--- src/rtl/trace_pkg.sv ---
// Shared types and constants for the a0 trace buffer.
// The default entry type matches the default top-level widths.
package trace_pkg;

  localparam int DATA_WIDTH_DEF = 32;
  localparam int TS_WIDTH_DEF   = 16;

  // The drop counter stops at this value instead of wrapping.
  localparam logic [7:0] DROP_MAX = 8'hFF;

  typedef struct packed {
    logic [TS_WIDTH_DEF-1:0]   ts;
    logic [DATA_WIDTH_DEF-1:0] data;
  } trace_entry_t;

endpackage

--- src/rtl/trace_fifo.sv ---
// Synchronous FIFO of trace entries held in plain registers.
// Full and empty are taken from the entry count, so the pointers can wrap freely.
module trace_fifo
  import trace_pkg::*;
#(
  parameter type     entry_t = trace_entry_t,
  parameter int      DEPTH   = 8,
  localparam int     PTR_W   = $clog2(DEPTH),
  localparam int     CNT_W   = PTR_W + 1
) (
  input  logic             clk,
  input  logic             rst_n,
  input  logic             flush_i,
  input  logic             push_i,
  input  logic             pop_i,
  input  entry_t           wdata_i,
  output entry_t           rdata_o,
  output logic [CNT_W-1:0] count_o,
  output logic             full_o,
  output logic             empty_o
);

  entry_t           mem_q [DEPTH];
  logic [PTR_W-1:0] wr_ptr_q, wr_ptr_d;
  logic [PTR_W-1:0] rd_ptr_q, rd_ptr_d;
  logic [CNT_W-1:0] count_q, count_d;
  logic             do_push, do_pop;

  assign full_o  = (count_q == CNT_W'(DEPTH));
  assign empty_o = (count_q == '0);
  assign count_o = count_q;

  // Flush overrides both sides. A pop frees a slot for a push on the same edge.
  assign do_pop  = pop_i && !empty_o && !flush_i;
  assign do_push = push_i && (!full_o || do_pop) && !flush_i;

  always_comb begin
    // NOTE: every always_comb output gets a default first so no path leaves it unassigned and infers a latch.
    wr_ptr_d = wr_ptr_q;
    rd_ptr_d = rd_ptr_q;
    count_d  = count_q;
    if (flush_i) begin
      wr_ptr_d = '0;
      rd_ptr_d = '0;
      count_d  = '0;
    end else begin
      if (do_push) wr_ptr_d = wr_ptr_q + 1'b1;
      if (do_pop)  rd_ptr_d = rd_ptr_q + 1'b1;
      case ({do_push, do_pop})
        2'b10:   count_d = count_q + 1'b1;
        2'b01:   count_d = count_q - 1'b1;
        default: count_d = count_q;
      endcase
    end
  end

  // NOTE: sequential state uses non-blocking assignments so every register samples pre-edge values.
  always_ff @(posedge clk or negedge rst_n) begin
    if (!rst_n) begin
      wr_ptr_q <= '0;
      rd_ptr_q <= '0;
      count_q  <= '0;
    end else begin
      wr_ptr_q <= wr_ptr_d;
      rd_ptr_q <= rd_ptr_d;
      count_q  <= count_d;
    end
  end

  // NOTE: the storage array is not reset; a slot is always written before it is read, and an empty read is forced to zero.
  always_ff @(posedge clk) begin
    if (do_push) mem_q[wr_ptr_q] <= wdata_i;
  end

  assign rdata_o = empty_o ? '0 : mem_q[rd_ptr_q];

endmodule

--- src/rtl/a0_trace_buffer.sv ---
// Captures each change of the CPU a0 value with a cycle timestamp and queues it
// for a consumer that may stall; overflowed captures are counted, never back-pressured.
module a0_trace_buffer
  import trace_pkg::*;
#(
  parameter int  DATA_WIDTH = 32,
  parameter int  DEPTH      = 8,
  parameter int  TS_WIDTH   = 16,
  localparam int CNT_W      = $clog2(DEPTH) + 1
) (
  input  logic                  clk,
  input  logic                  rst,
  input  logic                  en,
  input  logic                  flush,
  input  logic [DATA_WIDTH-1:0] a0,
  output logic                  out_valid,
  input  logic                  out_ready,
  output logic [DATA_WIDTH-1:0] out_data,
  output logic [TS_WIDTH-1:0]   out_ts,
  output logic [CNT_W-1:0]      count,
  output logic                  full,
  output logic [7:0]            drop_cnt
);

  typedef struct packed {
    logic [TS_WIDTH-1:0]   ts;
    logic [DATA_WIDTH-1:0] data;
  } entry_t;

  logic [TS_WIDTH-1:0]   ts_q, ts_d;
  logic [DATA_WIDTH-1:0] last_a0_q, last_a0_d;
  logic                  primed_q, primed_d;
  logic [7:0]            drop_cnt_q, drop_cnt_d;

  logic   capture, pop, push, drop, fifo_empty;
  entry_t wr_entry, rd_entry;

  // The first enabled cycle after reset or flush always captures, even if a0 is unchanged.
  assign capture = en && (!primed_q || (a0 != last_a0_q));
  assign pop     = out_valid && out_ready;
  assign push    = capture && (!full || pop);
  assign drop    = capture && full && !pop && !flush;

  assign wr_entry = '{ts: ts_q, data: a0};

  always_comb begin
    ts_d       = ts_q + 1'b1;
    last_a0_d  = capture ? a0 : last_a0_q;
    primed_d   = flush ? 1'b0 : (capture ? 1'b1 : primed_q);
    drop_cnt_d = drop_cnt_q;
    if (drop && (drop_cnt_q != DROP_MAX)) drop_cnt_d = drop_cnt_q + 1'b1;
  end

  always_ff @(posedge clk or negedge rst) begin
    if (!rst) begin
      ts_q       <= '0;
      last_a0_q  <= '0;
      primed_q   <= 1'b0;
      drop_cnt_q <= '0;
    end else begin
      ts_q       <= ts_d;
      last_a0_q  <= last_a0_d;
      primed_q   <= primed_d;
      drop_cnt_q <= drop_cnt_d;
    end
  end

  trace_fifo #(
    .entry_t (entry_t),
    .DEPTH   (DEPTH)
  ) u_fifo (
    .clk     (clk),
    .rst_n   (rst),
    .flush_i (flush),
    .push_i  (push),
    .pop_i   (pop),
    .wdata_i (wr_entry),
    .rdata_o (rd_entry),
    .count_o (count),
    .full_o  (full),
    .empty_o (fifo_empty)
  );

  assign out_valid = !fifo_empty;
  assign out_data  = rd_entry.data;
  assign out_ts    = rd_entry.ts;
  assign drop_cnt  = drop_cnt_q;

endmodule
--- config.mk ---
export PLATFORM = asap7
export DESIGN_NAME = a0_trace_buffer
export DESIGN_NICKNAME = d
export VERILOG_FILES = /design/src/rtl/trace_pkg.sv /design/src/rtl/trace_fifo.sv /design/src/rtl/a0_trace_buffer.sv
export SDC_FILE = /design/constraint.sdc
export NUM_CORES = 1
export LEC_CHECK = 0
export BUFFER_PORTS_ARGS = -buffer_cell BUFx3_ASAP7_75t_R
export CAP_MARGIN = 20
export CORE_UTILIZATION = 25
export CORNER = TC
export CTS_BUF_LIST = BUFx8_ASAP7_75t_R
export DETAILED_ROUTE_END_ITERATION = 8
export GPL_ROUTABILITY_DRIVEN = 1
export GPL_TIMING_DRIVEN = 1
export HOLD_SLACK_MARGIN = 15.0
export SETUP_SLACK_MARGIN = 30.0
export SYNTH_ARGS = -nofsm -noshare
export SYNTH_HDL_FRONTEND = slang
export SYNTH_SLANG_ARGS = --single-unit
--- constraint.sdc ---
# times in ps, capacitances in fF
create_clock -name clk -period 950 [get_ports clk]
set_input_delay 190 -clock clk [delete_from_list [all_inputs] [get_ports clk]]
set_output_delay 190 -clock clk [all_outputs]
set_load 1 [all_outputs]
==> reports/qor.txt, run 1 <==
Root buffer cell - BUFx8
Num rows - 130
Max Slew Vio Count - 0
Crit. End Element - output port
Post-CTS sizing - 0
Share of cells above drive strength 1 - 0.304
Max-cap violations - 0
Sequential power share - 0.409
Postcts setup bufs - 0
Synth top cells by count - DFFHQNx1, NAND2x1, AO21x1
Compound-Gate Fraction of Synth Area - 0.211
Crit start category - register
DRC viols - 0
Fin crit share - 0.760
Largest family of logic cells by synthesized area - simple AND/OR/NAND/NOR gates
Synth Cell Area - 312 µm²
Sw frac - 0.309
Diode count - 0
Sequential area share after synthesis - 0.441
Synth warn - 1
RSZ-0062 raised after global routing - false
First-pass GRT wire length - 10.3 mm
Total GRT Usage - 0.0583
Final cell count without fillers - 2798
Power per cell area - 6220 nW/µm²
CORE AREA - 1240 µm²
Filler cells - 5468
H-tree levels - 2
Largest cells by area after synthesis - DFFHQNx1, NAND2x1, DFFASRHQNx1
TNS Setup - 0 ps
WHS - 53.2 ps
Die Y - 37.3 µm
Final net count - 2469
Post-Syn Instances - 2407
Outcome - completed
Area leader, netlist - DFFHQNx1
Net switching power - 0.637 mW
Slew Limit Headroom - 0.172
Die area - 1390 µm²
Initial Util - 0.252
Async set-reset flop share out of synthesis - 0.149
Sequential Area - 137 µm²
CTS sink count - 451
Final min period - 722 ps
Clock transition at path regs - 16 ps
Vias per inst - 7.19
Worst setup margin - 228 ps
Max IR drop VDD - 1970 µV
Worst-Margin Slew - 265 ps
Crit path cell chain - BUFx10 > BUFx24 > NAND2x1 > OA211x2 > OR3x1 > AND3x1 > BUFx3
Post-DP HPWL - 4.09 mm
CP Data Required Time - 760 ps
Worst R2R Setup Slack - 432 ps
Via count - 20100
Crit Path Max Fanout - 86
1st-pass router iterations - 4
Number of buffers created by CTS - 52
Final design utilization - 0.267
First-iteration detailed-routing DRC count - 363
Ports - 99
Multi-input logic area - 146 µm²
Internal Power - 1.42 mW
Slowest CP cell - DFFASRHQNx1
Simple-gate share of the synthesized area - 0.236
Routed wire length - 6.88 mm
Number of global-route vias before repair - 17700
Post-synthesis xor/xnor area fraction - 0.0226
Max incr delay on CP - 132 ps
GRT overflow - 0
Dominant synthesized flop cell - DFFHQNx1
Clk pwr share - 0.218
Worst slack, placed - 284 ps
Largest net degree at the start of global routing - 129
Final Hold Fails - 0
Final GP Congestion - 0.525
Yosys cell types - 34
Post-Place Cells - 2702
Post-cts hold buffer count - 0
Clock Latency Late Sink - 91 ps
Crit path arrival time - 532 ps
Post-synthesis adder-cell area fraction - 0.000655
Top-area cell type share of the netlist area - 0.359
Setup violations, final - 0
Worst-case clock buffer depth - 3
Die width - 37.3 µm
Worst Skew - 7.44 ps
Leakage - 301 nW
Combinational share of power - 0.373
Port-buffer cells - 98
Mapped Avg Cell Area - 0.130 µm²
Count leader, synth - DFFHQNx1
Final ANT Viol Nets - 0
Area growth syn-to-layout - 6.12%
Synth Register Bits - 451
CTS tree - done
Wirelength per Cell - 2.46 µm
CP Class - reg -> out
Worst hold-check path type - reg -> reg
Fmax achieved - 1390 MHz
[final cells by class]
type	instances	area share
flip-flops and latches	451	0.415
well taps	326	0.0287
inverters	217	0.0288
multi-input cells	1515	0.443
clock inverters	27	0.00392
clock buffers	68	0.0360
tie cells	67	0.00886
repair buffers	127	0.0360
[power groups by stage]
stage | sequential, mW | combinational [mW] | clock, mW
6_report | 0.843 | 0.769 | 0.448
5_1_grt | 0.850 | 0.820 | 0.474
4_1_cts | 0.843 | 0.779 | 0.455
3_5_place_dp | 0.861 | 0.777 | 0
3_3_place_gp | 0.861 | 0.773 | 0
2_1_floorplan | 0.849 | 0.623 | 0
[flip-flops by register name (all words and copies together), names as in the netlist]
register,flops
u_fifo.count_o,4
primed_q,1
ts_q,16
u_fifo.mem_q,384
drop_cnt,8
u_fifo.rd_ptr_q,3
u_fifo.wr_ptr_q,3
last_a0_q,32
[worst max-delay path: cells and delay by family, from the launching register on]
family	cells	cell delay, ps
AND/OR/NAND/NOR	3	79
AO/OA/AOI/OAI	1	32
flip-flops	1	132
buffers and inverters	3	137
[final timing paths]
check,startpoint,to,cells after the start
max in group asynchronous,rst,last_a0_q[1]$_DFFE_PN0P_,2
worst max-delay path,u_fifo.rd_ptr_q[0]$_DFFE_PN0P_,out_data[27],7
min in group asynchronous,rst,drop_cnt[0]$_DFFE_PN0P_,1
worst min register to register,u_fifo.mem_q[6][38]$_DFFE_PP_,u_fifo.mem_q[6][38]$_DFFE_PP_,1
worst min-delay path,u_fifo.mem_q[6][38]$_DFFE_PP_,u_fifo.mem_q[6][38]$_DFFE_PP_,1
worst max register to register,last_a0_q[12]$_DFFE_PN0P_,u_fifo.mem_q[1][27]$_DFFE_PP_,9
[cell usage in the layout (no fill, tap or decap), types with 2 or more instances in the layout]
| master | count |
|---|---|
| AOI21x1 | 68 |
| OA211x2 | 194 |
| AND3x1 | 56 |
| XNOR2x2 | 10 |
| OR3x1 | 117 |
| BUFx6f | 6 |
| AO32x1 | 2 |
| NAND2x1 | 295 |
| BUFx8 | 68 |
| TIEHIx1 | 67 |
| AND4x1 | 13 |
| DFFHQNx1 | 384 |
| AND2x2 | 204 |
| INVx1 | 237 |
| BUFx3 | 119 |
| OA21x2 | 97 |
| OAI21x1 | 9 |
| OA22x2 | 2 |
| NOR2x1 | 133 |
| OR2x2 | 5 |
| DFFASRHQNx1 | 67 |
| AND5x1 | 3 |
| INVx2 | 5 |
| OR4x1 | 4 |
| XOR2x2 | 34 |
| AO21x1 | 261 |
[cells by family after synthesis]
kind of cell,Yosys count
buffers and inverters,440
adder cells (fa/ha/maj),1
AND/OR/NAND/NOR,833
flip-flops,451
AO/OA/AOI/OAI,637
XOR/XNOR,44
other,1
[metal layers]
| layer | global-route usage | vias to the layer above | routed length (µm) | part of all wire |
|---|---|---|---|---|
| M3 | 0.123 | 676 | 3450 | 0.50 |
| M4 | 0.0192 | 163 | 521 | 0.076 |
| M7 | 0 | - | 0 | 0 |
| M1 | - | 7861 | - | - |
| M6 | 0 | 0 | 0 | 0 |
| M5 | 0.0113 | 0 | 183 | 0.027 |
| M2 | 0.128 | 11400 | 2730 | 0.40 |
[metrics by stage]
stage | instance area (µm²) | total power, mW
after global routing | 331 | 2.14
after detailed placement | 317 | 1.64
after floorplan | 315 | 1.47
final | 331 | 2.06
after CTS | 330 | 2.08
after global placement | 317 | 1.63
(Power assumes the default switching activity.)
==> run 2: changes to the inputs <==
==> constraint.sdc (replaced) <==
# times in ps, capacitances in fF
create_clock -name clk -period 610 [get_ports clk]
set_input_delay 122 -clock clk [delete_from_list [all_inputs] [get_ports clk]]
set_output_delay 122 -clock clk [all_outputs]
set_load 1 [all_outputs]
==> run 2 against run 1 <==
Net effect:
- design area increased by 0.74%
- sequential power grew 55%
- flip-flop and latch count unchanged
- combinational power is 57% higher
- clock power increased by 59%
- utilization is 0.20 points higher
- highest routed layer unchanged
- critical path type unchanged
- count of clock-buffer cells in the layout unchanged
- routed wire length increased by 1.5%
==> reports/qor.txt, run 2 (same netlist as run 1, synthesis figures left out) <==
Fmax achieved - 1800 MHz
CP most frequent cell - BUFx3
Crit path arrival time - 434 ps (-98 ps)
Crit path buf inv count - 3 (unchanged)
Most flops, register - u_fifo.mem_q
Internal Power - 2.22 mW (+56%)
Most common cell after layout, fill and taps aside - DFFHQNx1
H-tree levels - 2 (unchanged)
Filler cells - 5503 (+0.64%)
Sequential power share - 0.405 (-0.004)
WHS - 38.8 ps (-14.4 ps)
Vias per inst - 7.16 (-0.38%)
Slew Limit Headroom - 0.236 (+0.0640)
RSZ-0062 raised after global routing - false
Crit Path Max Fanout - 30 (-65%)
Power per cell area - 9690 nW/µm² (+56%)
Crit start category - register
GRT overflow - 0 (unchanged)
Most frequent cells in the layout - DFFHQNx1, NAND2x1, AO21x1
Area growth syn-to-layout - 6.91%
TNS Setup - 0 ps (unchanged)
Num rows - 130 (unchanged)
Regs by FF count - u_fifo.mem_q x384, last_a0_q x32, ts_q x16
Max incr delay on CP - 108 ps (-24 ps)
Clk pwr share - 0.220 (+0.002)
Crit. End Element - output port
Number of global-route vias before repair - 17700 (-0.10%)
Total GRT Usage - 0.0590 (+0.000687)
Port-buffer cells - 98 (unchanged)
Crit path cell chain - BUFx6f > BUFx3 > NAND2x1 > OA211x2 > OR3x1 > AND3x1 > BUFx3
Wirelength per Cell - 2.48 µm (+0.70%)
Worst hold-check path type - in -> async
Final Hold Fails - 0 (unchanged)
Die Y - 37.3 µm (unchanged)
First-pass GRT wire length - 10.3 mm (+0.59%)
Combinational share of power - 0.374 (about the same)
Setup violations, final - 0 (unchanged)
Final GP Congestion - 0.531 (+1.2%)
Max-cap violations - 0 (unchanged)
Final min period - 556 ps
Sw frac - 0.313 (+0.00375)
Max IR drop VDD - 3070 µV (+56%)
Post-DP HPWL - 4.32 mm (+5.7%)
Post-cts hold buffer count - 0 (unchanged)
Clock Latency Late Sink - 93 ps (+3 ps)
Slowest CP cell - DFFASRHQNx1
Die width - 37.3 µm (unchanged)
Post-CTS sizing - 0 (unchanged)
Fin crit share - 0.912
Ports - 99 (unchanged)
Die area - 1390 µm² (unchanged)
CORE AREA - 1240 µm² (unchanged)
CP Class - reg -> out
DRC viols - 0 (unchanged)
Via count - 20200 (+0.44%)
CP top delay family - buffers and inverters
Outcome - completed
Final ANT Viol Nets - 0 (unchanged)
DP Area - 320 µm² (+0.74%)
Share of cells above drive strength 1 - 0.312 (+0.00762)
Diode count - 0 (unchanged)
Largest net degree at the start of global routing - 98 (-24%)
CTS sink count - 451 (unchanged)
Worst Skew - 9.49 ps (+2.05 ps)
First-iteration detailed-routing DRC count - 414 (+14%)
Clock transition at path regs - 17 ps (about the same)
Postcts setup bufs - 0 (unchanged)
Leakage - 305 nW (+1.5%)
Root buffer cell - BUFx8
Final instance area - 333 µm² (+0.74%)
Final net count - 2491 (+0.89%)
Number of buffers created by CTS - 54 (+3.8%)
Worst-case clock buffer depth - 3 (unchanged)
CP Data Required Time - 488 ps (-272 ps)
Max FFs per register - 384 (unchanged)
Max Slew Vio Count - 0 (unchanged)
CTS tree - done
Initial Util - 0.252 (unchanged)
Routed wire length - 6.99 mm (+1.5%)
1st-pass router iterations - 4 (unchanged)
Worst-Margin Slew - 245 ps (-20.5 ps)
Net switching power - 1.01 mW (+59%)
-- run 2: cell types whose count changed in the layout (fill, tap and decap cells not counted), sizes merged --
cell	before	now
BUF	195	215
CKINVDC	0	1
INV	244	246
-- run 2: cell type report --
type | instances | area [µm²] | area share
timing repair buffer | 147 | 13.9 | 0.0416
tap | 326 | 9.51 | 0.0285
tie | 67 | 2.93 | 0.00879
multi-input combinational | 1515 | 146 | 0.439
clock inverter | 30 | 1.84 | 0.00551
inverter | 217 | 9.52 | 0.0286
clock buffer | 68 | 11.9 | 0.0357
sequential | 451 | 137 | 0.412
-- run 2: power by group through the flow --
stage	registers (mW)	clock network, mW	logic [mW]
2_1_floorplan	1.32	0	0.970
5_1_grt	1.32	0.752	1.29
4_1_cts	1.31	0.722	1.23
3_3_place_gp	1.34	0	1.23
6_report	1.31	0.711	1.21
3_5_place_dp	1.34	0	1.23
-- run 2: stage by stage --
stage	power (mW)	std cells	worst slack, ps	utilization
finish	3.23	2821	54.0	0.269
global route	3.36	2821	33.6	0.269
CTS	3.27	2821	47.1	0.269
detailed placement	2.57	2723	78.4	0.258
global placement	2.56	2723	81.1	0.258
floorplan	2.29	2473	143	-
-- run 2: layer usage --
| layer | vias to the layer above | wire length [µm] | global-route usage | share of wire |
|---|---|---|---|---|
| M5 | 0 | 233 | 0.0140 | 0.033 |
| M2 | 11400 | 2830 | 0.135 | 0.41 |
| M4 | 165 | 498 | 0.0154 | 0.071 |
| M6 | 0 | 0 | 0 | 0 |
| M3 | 733 | 3430 | 0.122 | 0.49 |
| M1 | 7906 | - | - | - |
| M7 | - | 0 | 0 | 0 |
-- run 2: path summary, 6_finish.rpt --
path                                                     start  slack, ps  cells past startpoint                             to
worst max-delay path            u_fifo.rd_ptr_q[0]$_DFFE_PN0P_         54                      7                      out_ts[9]
worst max register to register               ts_q[1]$_DFF_PN0_        148                      8             ts_q[15]$_DFF_PN0_
worst min-delay path                                       rst         39                      1        drop_cnt[0]$_DFFE_PN0P_
worst min register to register   u_fifo.mem_q[2][39]$_DFFE_PP_         53                      1  u_fifo.mem_q[2][39]$_DFFE_PP_
max in group asynchronous                                  rst        426                      2      last_a0_q[11]$_DFFE_PN0P_
min in group clk                 u_fifo.mem_q[2][39]$_DFFE_PP_         53                      1  u_fifo.mem_q[2][39]$_DFFE_PP_
==> run 3: changes to the inputs <==
--- a/config.mk
+++ b/config.mk
@@ -7,13 +7,14 @@
 export LEC_CHECK = 0
 export BUFFER_PORTS_ARGS = -buffer_cell BUFx3_ASAP7_75t_R
 export CAP_MARGIN = 20
-export CORE_UTILIZATION = 25
+export CORE_UTILIZATION = 57
 export CORNER = TC
 export CTS_BUF_LIST = BUFx8_ASAP7_75t_R
 export DETAILED_ROUTE_END_ITERATION = 8
 export GPL_ROUTABILITY_DRIVEN = 1
 export GPL_TIMING_DRIVEN = 1
 export HOLD_SLACK_MARGIN = 15.0
+export PLACE_DENSITY = 0.8
 export SETUP_SLACK_MARGIN = 30.0
 export SYNTH_ARGS = -nofsm -noshare
 export SYNTH_HDL_FRONTEND = slang
==> run 3 against run 2 <==
Net effect:
- the flow now finishes with violations (max-slew violations)
- clock power decreased by 6.0%
- combinational power barely moved
- via count up 2.1%
- maximum frequency fell by 7.3%
- worst hold slack better by 15 ps
- setup slack lost 44 ps
- flip-flop and latch count stayed put
- power is 2.0% lower
- routed wire length is 12% lower
- non-clock buffer count down 9
==> reports/qor.txt, run 3 (same netlist as run 1, synthesis figures left out) <==
First-pass GRT wire length - 9.63 mm (-6.6%)
CP top delay family - buffers and inverters
Worst R2R Setup Slack - 148 ps (about the same)
Clock Latency Late Sink - 89 ps (-4 ps)
Root buffer cell - BUFx8
Die Y - 25.4 µm (-32%)
CTS tree - done
Total GRT Usage - 0.114 (+0.0546)
Number of buffers created by CTS - 53 (-1.9%)
Power per cell area - 9680 nW/µm² (about the same)
Largest net degree at the start of global routing - 113 (+15%)
CTS sink count - 451 (unchanged)
Leakage - 302 nW (-0.98%)
Slew Limit Headroom - -0.00105 (-0.237)
Post-Place Cells - 2559 (-6.0%)
Final ANT Viol Nets - 0 (unchanged)
Crit path cell chain - BUFx6f > BUFx10 > NAND2x1 > OA211x2 > OR3x1 > AND3x1 > BUFx3
Number of global-route vias before repair - 19100 (+7.7%)
R2R depth - 8 (unchanged)
Failing checks - max-slew violations
Worst-Margin Slew - 320 ps (+75.7 ps)
Fmax achieved - 1670 MHz (-7.3%)
Via count - 20600 (+2.1%)
Slowest CP cell - DFFASRHQNx1
Die width - 25.4 µm (-32%)
Filler cells - 2705 (-51%)
Share of cells above drive strength 1 - 0.305 (-0.00667)
Ports - 99 (unchanged)
Initial Util - 0.576 (+0.324)
Most common cell after layout, fill and taps aside - DFFHQNx1
First-iteration detailed-routing DRC count - 739 (+79%)
Final cell count without fillers - 2656 (-5.8%)
Max FFs per register - 384 (unchanged)
Routed wire length - 6.17 mm (-12%)
Final GP Congestion - 0.559 (+5.3%)
Worst Setup SP - u_fifo.rd_ptr_q[0]$_DFFE_PN0P_
Vias per inst - 7.77 (+8.4%)
Outcome - finished with violations
1st-pass router iterations - 4 (unchanged)
Final Hold Fails - 0 (unchanged)
Final min period - 600 ps (+44.0 ps)
Crit Path Max Fanout - 97 (+220%)
Post-cts hold buffer count - 0 (unchanged)
Max IR drop VDD - 3970 µV (+29%)
Levels on crit path - 7 (unchanged)
Post-DP HPWL - 3.73 mm (-14%)
Clock transition at path regs - 16 ps (about the same)
TNS Setup - 0 ps (unchanged)
Crit start category - register
Max Slew Vio Count - 2 (+2)
Power Total - 3.16 mW (-2.0%)
R2r startpoint - ts_q[2]$_DFF_PN0_
Area growth syn-to-layout - 4.83%
Fin crit share - 0.984 (+0.0721)
Worst setup path end - out_data[29]
Die area - 645 µm² (-54%)
Max-cap violations - 0 (unchanged)
Max incr delay on CP - 65 ps (-43 ps)
Crit. End Element - output port
Most frequent cells in the layout - DFFHQNx1, NAND2x1, AO21x1
CP Class - reg -> out
Port-buffer cells - 98 (unchanged)
RSZ-0062 raised after global routing - false
Crit path arrival time - 478 ps (+44 ps)
Setup violations, final - 0 (unchanged)
Worst-case clock buffer depth - 3 (unchanged)
DRC viols - 0 (unchanged)
Crit path buf inv count - 3 (unchanged)
Wirelength per Cell - 2.32 µm (-6.1%)
Worst Skew - 7.88 ps (-1.61 ps)
Worst flop-to-flop path endpoint - ts_q[15]$_DFF_PN0_
Num rows - 86 (-34%)
Diode count - 0 (unchanged)
Final net count - 2481 (-0.40%)
CORE AREA - 542 µm² (-56%)
CP Data Required Time - 488 ps (about the same)
Most flops, register - u_fifo.mem_q
GRT overflow - 0 (unchanged)
Worst hold-check path type - reg -> reg
Regs by FF count - u_fifo.mem_q x384, last_a0_q x32, ts_q x16
Final design utilization - 0.603 (+0.334)
H-tree levels - 2 (unchanged)
run 3: cell types whose count changed in the layout (fill, tap and decap cells not counted), sizes merged:
cell     change
CKINVDC      -1
BUF         -14
INV          +4
run 3: layout make-up:
class | instances | area [µm²] | area share
tap | 172 | 5.02 | 0.0153
timing repair buffer | 138 | 12.9 | 0.0396
tie | 67 | 2.93 | 0.00897
multi-input combinational | 1515 | 146 | 0.448
sequential | 451 | 137 | 0.420
clock buffer | 63 | 11.0 | 0.0337
clock inverter | 33 | 1.57 | 0.00482
inverter | 217 | 9.52 | 0.0291
run 3: worst min path at each step:
| stage | startpoint | cells after the start | endpoint | slack, ps |
|---|---|---|---|---|
| 2_1_floorplan | ts_q[0]$_DFF_PN0_ | 0 | ts_q[0]$_DFF_PN0_ | 50 |
| 3_3_place_gp | u_fifo.mem_q[2][38]$_DFFE_PP_ | 1 | u_fifo.mem_q[2][38]$_DFFE_PP_ | 53 |
| 3_5_place_dp | u_fifo.mem_q[2][34]$_DFFE_PP_ | 1 | u_fifo.mem_q[2][34]$_DFFE_PP_ | 54 |
| 4_1_cts | rst | 1 | ts_q[7]$_DFF_PN0_ | 53 |
| 5_1_grt | rst | 1 | ts_q[7]$_DFF_PN0_ | 52 |
| 6_report | u_fifo.mem_q[0][34]$_DFFE_PP_ | 1 | u_fifo.mem_q[0][34]$_DFFE_PP_ | 54 |
run 3: power by group:
| group | switching (mW) | internal, mW | leakage [nW] |
|---|---|---|---|
| clock | 0.309 | 0.359 | 16.1 |
| combinational | 0.542 | 0.645 | 189 |
| sequential | 0.123 | 1.19 | 96.9 |
| total | 0.974 | 2.19 | 302 |
run 3: through the flow:
| step | cell area (µm²) | hold slack, ps | worst slack, ps |
|---|---|---|---|
| 2_1_floorplan | 315 | 49.8 | 143 |
| 3_3_place_gp | 314 | 53.2 | 79.1 |
| 3_5_place_dp | 314 | 53.7 | 74.4 |
| 4_1_cts | 327 | 53.4 | 60.6 |
| 5_1_grt | 327 | 52.1 | 0.0827 |
| 6_report | 327 | 53.5 | 10.0 |
run 3: per-layer routing:
| layer | global-route usage | routed length (µm) | vias up |
|---|---|---|---|
| M6 | 0 | 0 | 0 |
| M2 | 0.267 | 2270 | 11300 |
| M5 | 0.0235 | 160 | 2 |
| M4 | 0.0226 | 681 | 157 |
| M3 | 0.239 | 3070 | 1253 |
| M7 | 0 | 0 | - |
| M1 | - | - | 7886 |
run 3: what timing repair did:
item | in CTS | in global routing
setup buffers | 0 | 1
gates resized for setup | 0 | 1
setup endpoints to repair | 0 | 11
